File: src/rtl/gigabit_ingress_fifo_reader_if.sv
// FIFO-read and AXI-stream signal bundle between the ingress FIFO reader and its neighbours.
interface gigabit_ingress_fifo_reader_if #(
    parameter int unsigned ADDR_BITS = 12
);
    logic [ADDR_BITS:0]   wr_ptr_committed;
    logic [ADDR_BITS:0]   rd_ptr;
    logic                 rd_en;
    logic [ADDR_BITS-1:0] rd_addr;
    logic [71:0]          rd_data;
    logic                 m_tvalid;
    logic                 m_tready;
    logic [63:0]          m_tdata;
    logic [7:0]           m_tkeep;
    logic                 m_tlast;
    logic [11:0]          m_tdest;

    // Reader side
    modport master (
        input  wr_ptr_committed, rd_data, m_tready,
        output rd_ptr, rd_en, rd_addr, m_tvalid, m_tdata, m_tkeep, m_tlast, m_tdest
    );

    // Writer / URAM / stream-sink side
    modport slave (
        output wr_ptr_committed, rd_data, m_tready,
        input  rd_ptr, rd_en, rd_addr, m_tvalid, m_tdata, m_tkeep, m_tlast, m_tdest
    );
endinterface

File: src/rtl/gigabit_ingress_fifo_reader.sv
// Read-side controller of the per-port URAM ingress FIFO: fetches each frame header,
// streams the body as 64-bit AXI-stream and frees space back to the writer.
module gigabit_ingress_fifo_reader #(
    parameter int unsigned DEPTH      = 4096,
    parameter int unsigned RD_LATENCY = 2
) (
    input  logic                          aclk,
    input  logic                          areset_n,
    gigabit_ingress_fifo_reader_if.master bus
);
    localparam int unsigned ADDR_BITS = $clog2(DEPTH);
    localparam int unsigned PTR_W     = ADDR_BITS + 1;
    localparam int unsigned SKID_Q    = 3;   // queue behind the output register: 4 beats total

    typedef enum logic [1:0] {IDLE, HDR_WAIT, BODY, RELEASE} state_t;

    typedef struct packed {
        logic [63:0] data;
        logic [7:0]  keep;
        logic        last;
    } beat_t;

    state_t                  state_q, state_d;
    logic [PTR_W-1:0]        fptr_q, fptr_d;
    logic [PTR_W-1:0]        rd_ptr_q, rd_ptr_d;
    logic                    rd_en_q, rd_en_d;
    logic [ADDR_BITS-1:0]    rd_addr_q, rd_addr_d;
    logic [8:0]              issue_left_q, issue_left_d;
    logic [8:0]              ret_left_q, ret_left_d;
    logic [2:0]              outst_q, outst_d;
    logic [2:0]              len_lo_q, len_lo_d;
    logic [11:0]             vlan_q, vlan_d;
    logic [RD_LATENCY-1:0]   pipe_q;

    beat_t                   out_q;
    logic                    out_vld_q;
    beat_t                   q_mem [0:SKID_Q-1];
    logic [1:0]              q_cnt_q;

    logic                    ret_vld;
    logic                    pop;
    logic                    push;
    logic [2:0]              occ;
    logic                    credit_ok;
    logic [10:0]             hdr_len;
    logic [8:0]              hdr_words;
    logic [7:0]              last_keep;
    beat_t                   push_beat;
    logic                    rd_data_unused;

    assign rd_data_unused = ^bus.rd_data[71:64];

    // Datapath helpers: return strobe, handshake, credit and the beat built from returning data
    assign ret_vld   = pipe_q[RD_LATENCY-1];
    assign pop       = out_vld_q && bus.m_tready;
    assign push      = ret_vld && (state_q == BODY);
    assign occ       = 3'(out_vld_q) + 3'(q_cnt_q);
    assign credit_ok = (4'(outst_q) + 4'(occ)) < (4'd4 + 4'(pop));
    assign hdr_len   = bus.rd_data[10:0];
    assign hdr_words = 9'((12'(hdr_len) + 12'd7) >> 3);
    assign last_keep = (len_lo_q == 3'd0) ? 8'hFF : 8'((8'h01 << len_lo_q) - 8'h01);

    // Shape the beat pushed into the skid queue
    always_comb begin
        push_beat      = '0;
        push_beat.data = bus.rd_data[63:0];
        push_beat.last = (ret_left_q == 9'd1);
        push_beat.keep = push_beat.last ? last_keep : 8'hFF;
    end

    // Next-state and control outputs of the read FSM
    always_comb begin
        state_d      = state_q;
        fptr_d       = fptr_q;
        rd_ptr_d     = rd_ptr_q;
        rd_en_d      = 1'b0;
        rd_addr_d    = rd_addr_q;
        issue_left_d = issue_left_q;
        ret_left_d   = ret_left_q;
        outst_d      = outst_q;
        len_lo_d     = len_lo_q;
        vlan_d       = vlan_q;

        if (push) begin
            ret_left_d = ret_left_q - 9'd1;
            outst_d    = outst_q - 3'd1;
        end

        case (state_q)
            IDLE: begin
                if (fptr_q != bus.wr_ptr_committed) begin
                    rd_en_d   = 1'b1;
                    rd_addr_d = fptr_q[ADDR_BITS-1:0];
                    fptr_d    = fptr_q + PTR_W'(1);
                    state_d   = HDR_WAIT;
                end
            end
            HDR_WAIT: begin
                if (ret_vld) begin
                    len_lo_d = hdr_len[2:0];
                    vlan_d   = bus.rd_data[27:16];
                    if (hdr_len == 11'd0) begin
                        state_d = RELEASE;
                    end else begin
                        // first body read goes out in the same cycle the header lands
                        rd_en_d      = 1'b1;
                        rd_addr_d    = fptr_q[ADDR_BITS-1:0];
                        fptr_d       = fptr_q + PTR_W'(1);
                        issue_left_d = hdr_words - 9'd1;
                        ret_left_d   = hdr_words;
                        outst_d      = 3'd1;
                        state_d      = BODY;
                    end
                end
            end
            BODY: begin
                if ((issue_left_q != 9'd0) && credit_ok) begin
                    rd_en_d      = 1'b1;
                    rd_addr_d    = fptr_q[ADDR_BITS-1:0];
                    fptr_d       = fptr_q + PTR_W'(1);
                    issue_left_d = issue_left_q - 9'd1;
                    outst_d      = outst_d + 3'd1;
                end
                if (pop && out_q.last) begin
                    state_d = RELEASE;
                end
            end
            RELEASE: begin
                rd_ptr_d = fptr_q;
                state_d  = IDLE;
            end
            default: state_d = IDLE;
        endcase
    end

    // FSM and control register bank
    always_ff @(posedge aclk or negedge areset_n) begin
        if (!areset_n) begin
            state_q      <= IDLE;
            fptr_q       <= '0;
            rd_ptr_q     <= '0;
            rd_en_q      <= 1'b0;
            rd_addr_q    <= '0;
            issue_left_q <= '0;
            ret_left_q   <= '0;
            outst_q      <= '0;
            len_lo_q     <= '0;
            vlan_q       <= '0;
            pipe_q       <= '0;
        end else begin
            state_q      <= state_d;
            fptr_q       <= fptr_d;
            rd_ptr_q     <= rd_ptr_d;
            rd_en_q      <= rd_en_d;
            rd_addr_q    <= rd_addr_d;
            issue_left_q <= issue_left_d;
            ret_left_q   <= ret_left_d;
            outst_q      <= outst_d;
            len_lo_q     <= len_lo_d;
            vlan_q       <= vlan_d;
            pipe_q       <= (pipe_q << 1) | RD_LATENCY'(rd_en_q);
        end
    end

    // Skid buffer: registered output beat backed by a small shift queue
    always_ff @(posedge aclk or negedge areset_n) begin
        if (!areset_n) begin
            out_q     <= '0;
            out_vld_q <= 1'b0;
            q_cnt_q   <= '0;
            for (int i = 0; i < SKID_Q; i++) begin
                q_mem[i] <= '0;
            end
        end else if (!out_vld_q || pop) begin
            if (q_cnt_q != 2'd0) begin
                out_q     <= q_mem[0];
                out_vld_q <= 1'b1;
                q_mem[0]  <= q_mem[1];
                q_mem[1]  <= q_mem[2];
                if (push) begin
                    q_mem[q_cnt_q - 2'd1] <= push_beat;
                end
                q_cnt_q <= q_cnt_q - 2'd1 + 2'(push);
            end else begin
                out_vld_q <= push;
                if (push) begin
                    out_q <= push_beat;
                end
            end
        end else if (push) begin
            q_mem[q_cnt_q] <= push_beat;
            q_cnt_q        <= q_cnt_q + 2'd1;
        end
    end

    assign bus.rd_ptr   = rd_ptr_q;
    assign bus.rd_en    = rd_en_q;
    assign bus.rd_addr  = rd_addr_q;
    assign bus.m_tvalid = out_vld_q;
    assign bus.m_tdata  = out_q.data;
    assign bus.m_tkeep  = out_q.keep;
    assign bus.m_tlast  = out_q.last;
    assign bus.m_tdest  = vlan_q;
endmodule
File: src/flat_wrapper.sv
// flat-port wrapper written by rule: the top's interface ports become plain ports
module gigabit_ingress_fifo_reader_flat 
#(
    parameter int unsigned DEPTH      = 4096,
    parameter int unsigned RD_LATENCY = 2
)
  (aclk, areset_n, bus_wr_ptr_committed, bus_rd_data, bus_m_tready, bus_rd_ptr, bus_rd_en, bus_rd_addr, bus_m_tvalid, bus_m_tdata, bus_m_tkeep, bus_m_tlast, bus_m_tdest);
  gigabit_ingress_fifo_reader_if bus_i ();
  input  logic aclk;
  input  logic areset_n;
  input wire logic [$bits(bus_i.wr_ptr_committed)-1:0] bus_wr_ptr_committed;
  input wire logic [$bits(bus_i.rd_data)-1:0] bus_rd_data;
  input wire logic [$bits(bus_i.m_tready)-1:0] bus_m_tready;
  output wire logic [$bits(bus_i.rd_ptr)-1:0] bus_rd_ptr;
  output wire logic [$bits(bus_i.rd_en)-1:0] bus_rd_en;
  output wire logic [$bits(bus_i.rd_addr)-1:0] bus_rd_addr;
  output wire logic [$bits(bus_i.m_tvalid)-1:0] bus_m_tvalid;
  output wire logic [$bits(bus_i.m_tdata)-1:0] bus_m_tdata;
  output wire logic [$bits(bus_i.m_tkeep)-1:0] bus_m_tkeep;
  output wire logic [$bits(bus_i.m_tlast)-1:0] bus_m_tlast;
  output wire logic [$bits(bus_i.m_tdest)-1:0] bus_m_tdest;
  assign bus_i.wr_ptr_committed = bus_wr_ptr_committed;
  assign bus_i.rd_data = bus_rd_data;
  assign bus_i.m_tready = bus_m_tready;
  assign bus_rd_ptr = bus_i.rd_ptr;
  assign bus_rd_en = bus_i.rd_en;
  assign bus_rd_addr = bus_i.rd_addr;
  assign bus_m_tvalid = bus_i.m_tvalid;
  assign bus_m_tdata = bus_i.m_tdata;
  assign bus_m_tkeep = bus_i.m_tkeep;
  assign bus_m_tlast = bus_i.m_tlast;
  assign bus_m_tdest = bus_i.m_tdest;
  gigabit_ingress_fifo_reader #(.DEPTH(DEPTH), .RD_LATENCY(RD_LATENCY)) u_core (.aclk(aclk), .areset_n(areset_n), .bus(bus_i));
endmodule
File: config.mk
export PLATFORM = asap7
export DESIGN_NAME = gigabit_ingress_fifo_reader_flat
export DESIGN_NICKNAME = d
export VERILOG_FILES = /design/src/rtl/gigabit_ingress_fifo_reader_if.sv /design/src/rtl/gigabit_ingress_fifo_reader.sv /design/src/flat_wrapper.sv
export SDC_FILE = /design/constraint.sdc
export NUM_CORES = 1
export LEC_CHECK = 0
export ABC_AREA = 1
export BUFFER_PORTS_ARGS = -buffer_cell BUFx4_ASAP7_75t_R
export CORE_MARGIN = 2.5
export CORE_UTILIZATION = 50
export CORNER = BC
export DETAILED_ROUTE_END_ITERATION = 8
export PLACE_DENSITY = 0.71
export SLEW_MARGIN = 20
export SYNTH_ARGS = -nofsm -noshare
export SYNTH_HDL_FRONTEND = slang
export SYNTH_SLANG_ARGS = --single-unit
File: constraint.sdc
# times in ps, capacitances in fF
create_clock -name aclk -period 380 [get_ports aclk]
set_input_delay 38 -clock aclk [delete_from_list [all_inputs] [get_ports aclk]]
set_output_delay 38 -clock aclk [all_outputs]
set_load 1 [all_outputs]
# --- After elaboration in Yosys (flattened, before gate mapping) ---
# Cells that the tools add are included.
# W data, S select, Z words.
word_totals:
  word_cells: 134
  inputBits: 88
  reg_bits: 374
  output_inout_bits: 112
classes:
  eq_ne: 11
  bitwise: 3
  muxes: 51
  shift: 1
  n_addsub: 14
  reduce_logical: 24
  magnitude_cmp: 5
ops:
  columns: ["operator", "count"]
  rows:
  - ["$mux W219", 4]
  - ["$bwmux W219", 2]
  - ["$demux W73 S2", 2]
  - ["$mux W73", 4]
  - ["$mux W9", 7]
  - ["$mux W13", 4]
  - ["$mux W12", 4]
  - ["$pmux W13 S3", 1]
  - ["$pmux W12 S3", 1]
  - ["$sub A9 B1 Y9 const B", 3]
  - ["$pmux W9 S2", 1]
  - ["$mux W8", 2]
  - ["$add A13 B1 Y13 const B", 1]
  - ["$ne A13 B13 Y1", 1]
  - ["$add A11 B3 Y12 const B", 1]
  - ["$mux W2", 6]
  - ["$mux W3", 4]
  - ["$logic_not A11 Y1", 1]
  - ["$eq A9 B1 Y1 const B", 1]
  - ["$reduce_bool A9 Y1", 1]
  - ["$ne A2 B2 Y1 const B", 4]
  - ["$pmux W2 S4", 1]
  - ["$reduce_and A2 Y1", 4]
  - ["$reduce_bool A2 Y1", 4]
  - ["30 further kinds", 45]

# --- Depth between registers and ports, before layout ---
logic_depth:
  depth_word: 10
  ltp_mapped: 12
  ltp_nobuf: 11

# --- Worst setup path before layout ---
# OpenSTA, ideal clock, no wires.
synth_path:
  path_kind: "register -> register"
  startpoint: "register u_core.pipe_q[1]"
  endpoint: "register u_core.fptr_q[8]"
  path_stages_with_launch: 10
  t_arrival_ps: 242.9
  path_slack_ps: 121.6
  setup_time_ps: 15.5
  t_required_ps: 364.5
  synth_period_minus_slack_ps: 258.4
  n_path_buf: 2
  path_cell_list: "DFFASRHQNx1 -> INVx1 -> BUFx2 -> AND3x1 -> INVx1 -> NOR2x2 -> AOI21x1 -> NAND2x2 -> BUFx3 -> OAI21x1"
synth_between:
  elab_chain_len: 2
synth_lines:
  columns: ["element", "line_no", "source"]
  rows:
  - ["start, declared", "gigabit_ingress_fifo_reader.sv:33", "logic [RD_LATENCY-1:0] pipe_q;"]
  - ["start signal, assigned", "gigabit_ingress_fifo_reader.sv:161", "pipe_q <= (pipe_q << 1) | RD_LATENCY'(rd_en_q);"]
  - ["$ne A2 B1 Y1 (no line)", null, null]
  - ["$reduce_and A5 Y1 (no line)", null, null]
  - ["end signal, assigned", "gigabit_ingress_fifo_reader.sv:152", "fptr_q <= fptr_d;"]
  - ["end, declared", "gigabit_ingress_fifo_reader.sv:24", "logic [PTR_W-1:0] fptr_q, fptr_d;"]
# No other way between the ends.
# A chain may end at the register's enable or synchronous reset.

# --- Worst setup path in the final report ---
layout_path:
  startpoint: "register u_core.out_vld_q (netlist: u_core.bus.m_tvalid)"
  endpoint: "register u_core.q_mem[181] in the netlist's numbering"
layout_between:
  elab_chain_len: 4
  word_cells_on_any_way: 7
  classes_between: "eq/ne: 1; mux: 1; reduce/logical: 5"
layout_lines:
  columns: ["element", "line_no", "source"]
  rows:
  - ["start, declared", "gigabit_ingress_fifo_reader.sv:36", "logic out_vld_q;"]
  - ["start signal, assigned", "gigabit_ingress_fifo_reader.sv:185", "out_vld_q <= push;"]
  - ["$logic_not A1 Y1 / $logic_and A1 B1 Y1 (equally long branches)", "gigabit_ingress_fifo_reader.sv:174, gigabit_ingress_fifo_reader.sv:55", null]
  - ["$logic_or A1 B1 Y1 *", "gigabit_ingress_fifo_reader.sv:174", "end else if (!out_vld_q || pop) begin"]
  - ["$ne A2 B2 Y1 (no line) / $reduce_bool A2 Y1 (equally long branches)", null, null]
  - ["$reduce_and A2 Y1 (no line)", null, null]
  - ["end signal, assigned by index", "gigabit_ingress_fifo_reader.sv:181", "q_mem[q_cnt_q - 2'd1] <= push_beat;"]
  - ["end signal, assigned by index", "gigabit_ingress_fifo_reader.sv:191", "q_mem[q_cnt_q] <= push_beat;"]
  - ["end, declared", "gigabit_ingress_fifo_reader.sv:37", "beat_t q_mem [0:SKID_Q-1];"]
# Every way passes the cells marked *; elsewhere a longest branch is shown, timed or not.

==> metrics <==
run status=finished, final reports clean; YS warnings=1; post-synthesis adder-cell area fraction=0%; vias after detailed routing=21375; post-CTS setup repair buffer count=0; total global routing track utilization=9.483%; FF-to-FF Start=u_core.bus.m_tvalid; compound-cell area share of the yosys netlist=30.20%; CTS sink count=374; Layout Nets=2684; Ant. Diodes=0; area leader, netlist=DFFASRHQNx1; FF-to-FF path depth=8; final setup TNS=0 ps; Reg area=141.8 sq um; internal power=0.005440 W; switch share=40.02%; dominant combinational cell family by area after synthesis=compound AO/OA/AOI/OAI gates; Min-Delay Path Depth=4; Crit Path Class=reg2reg; Synth area leaders=DFFASRHQNx1 (48%), OA21x2 (6.2%), AO21x1 (5.9%); via/cell ratio=7.683; TritonCTS buffer count=21; Core ar.=583.9 sq um; number of fill cells=3046; die footprint=861.8 sq um; H-tree levels=1; gpl congestion=0.5562; top-count cell post-synth=DFFASRHQNx1; Critical Path Sink=u_core.q_mem[181]; final WL=6983 um; first-pass GRT wire length=10830 um; worst-case clock skew=8.239 ps; sequential cell area fraction in the yosys report=47.80%; largest net degree at the start of global routing=83; synth cell count leaders=DFFASRHQNx1 (374), INVx1 (241), AO21x1 (199); Max Fclk=3081 MHz; post-synthesis cell count=2008; Clock Latency Late Sink=71 ps; CTS tree=built; clock root buffer=BUFx8; Reg2Reg Capture Point=u_core.q_mem[181]; clock buffer depth=3; Port-buffer cells=191; Synth top area share=47.80%; min cycle time layout=324.6 ps; xor/xnor share of the synthesized area=2.109%; Starting Density=50.80%; Combinational Power Share=53.7%; clock-pin slew on the worst setup and hold paths=14 ps; Post-synth ARST share=100.0%; CP Launch Type=register; grt ovf=0; Die Span X=29.36 um; Yosys reg bits=374; Hold Crit Class=in2reg; Starting DRT DRC Count=556; Critical Path AT=375 ps; Worst-Margin Slew=231.5 ps; Slew HR=27.65%; LEAKAGE=164.3 nW; CP Capture Type=register; FP Rows=89; power per cell area=26160 mW/mm^2; DRC Markers=0; Syn-to-layout area delta=16.92%; Setup crit start=u_core.bus.m_tvalid; Seq pwr share=34.6%; final antenna-violating net count=0; Mapped Area=296.6 sq um; fin util=59.39%; final setup fails=0; RSZ-0062 raised after global routing=no; Hold-fix buffers, CTS=110; vias in the first global route=19609; cts repair resizes=0; R2R Setup Slk=55 ps; multi-input combinational cell area=132.8 sq um; layout cell share with drive strength beyond 1=27.46%; Top FF cell, synth=DFFASRHQNx1; hold slack final=3.029 ps; post-route cell area=346.8 sq um; Max IR drop VDD=7969 uV; simple-gate share of the synthesized area=12.40%; DR WL/cell=2.510 um; TritonRoute pass-1 iters=4; MaxCap Viol Count=0; critical path peak fanout=31; clock share of power=11.6%; DP Wirelength=4510 um; CP Data Required Time=430 ps; # IOs=200; dpl cell area=331.1 sq um; height of the die=29.36 um; Psw=0.003630 W; Final Slew Violations=0; Synth cell types=35; final worst-path cycle share=85.41%; synthesized area per cell=0.1477 sq um; final hold vios=0
## final cells by class
class | instances | area share, %
clock buffer | 29 | 2.148
clock inverter | 2 | 0.04204
inverter | 241 | 3.061
multi-input combinational | 1237 | 38.29
sequential | 374 | 40.88
tap | 178 | 1.497
tie | 374 | 4.717
timing repair buffer | 347 | 9.363
## power by group through the flow
stage	Combinational (W)	Sequential, W	Clock, W
after floorplan	0.00403	0.00307	0
after global placement	0.00477	0.00316	0
after detailed placement	0.00482	0.00317	0
after CTS	0.00486	0.00314	0.00107
after global routing	0.00508	0.00318	0.00110
final	0.00487	0.00314	0.00106
## worst max-delay path, cell delays in order, from the launching register on
cell	delay [ps]
DFFASRHQNx1	44
NOR2x1	45
INVx2	26
BUFx3	46
OA21x2	33
INVx2	24
BUFx6f	31
AO21x1	23
OAI22x1	9
## worst min-delay path by stage
| stage | endpoint | startpoint | slack, ps |
|---|---|---|---|
| floorplan | u_core.bus.m_tdata[0] | areset_n | 21 |
| CTS | u_core.q_mem[94] | bus_rd_data[12] | 0.2 |
| detailed placement | u_core.pipe_q[1] | u_core.pipe_q[0] | 31 |
| global route | u_core.q_mem[57] | bus_rd_data[48] | 0.2 |
| global placement | u_core.pipe_q[1] | u_core.pipe_q[0] | 31 |
| finish | u_core.q_mem[131] | bus_rd_data[49] | 3 |
## per-layer routing
metal	wire [um]	track usage (%)	up-vias
M1	-	-	7579
M4	819	2.112	177
M7	0	0	-
M5	234	2.047	2
M3	3475	19.63	1475
M6	0	0	0
M2	2453	22.33	12142
## state kept, by name, indices dropped and copies added, names as in the netlist, 3 cells and up
| name | flops |
|---|---|
| u_core.issue_left_q | 9 |
| u_core.bus.m_tkeep | 8 |
| u_core.bus.m_tdest | 12 |
| u_core.q_mem | 219 |
| u_core.ret_left_q | 9 |
| u_core.bus.rd_addr | 12 |
| u_core.outst_q | 3 |
| u_core.bus.m_tdata | 64 |
| u_core.bus.rd_ptr | 13 |
| u_core.len_lo_q | 3 |
| u_core.fptr_q | 13 |
## cell usage in the layout, fill, tap and decap left out, types with 15 or more instances in the layout
| cell type | instances |
|---|---|
| BUFx2 | 114 |
| AND2x2 | 20 |
| AND3x1 | 42 |
| AO21x1 | 198 |
| TIEHIx1 | 374 |
| AOI22x1 | 118 |
| DFFASRHQNx1 | 374 |
| OA21x2 | 180 |
| OAI21x1 | 50 |
| NOR2x1 | 118 |
| OAI22x1 | 32 |
| OA211x2 | 66 |
| BUFx4 | 190 |
| NAND2x1 | 182 |
| AOI21x1 | 98 |
| BUFx3 | 30 |
| BUFx16f | 18 |
| BUFx6f | 15 |
| XOR2x2 | 34 |
| INVx1 | 236 |
| AO22x1 | 41 |
## kinds of logic (layout without fill, tap and decap cells)
family,Yosys count,count (layout)
xor+xnor,39,39
flops,374,374
compound gates,795,795
other cells,1,374
buf+inv,396,619
simple gates,403,403
## per-stage QoR
stage / std cells / total power [W] / worst slack (ps)
final: 2782 / 0.009071 / 55.44
after global routing: 2782 / 0.009367 / 48.54
after CTS: 2781 / 0.009066 / 60.46
after detailed placement: 2640 / 0.007991 / 61.09
after global placement: 2640 / 0.007921 / 62.37
after floorplan: 2381 / 0.007109 / 121.6
(Power assumes the default switching activity.)
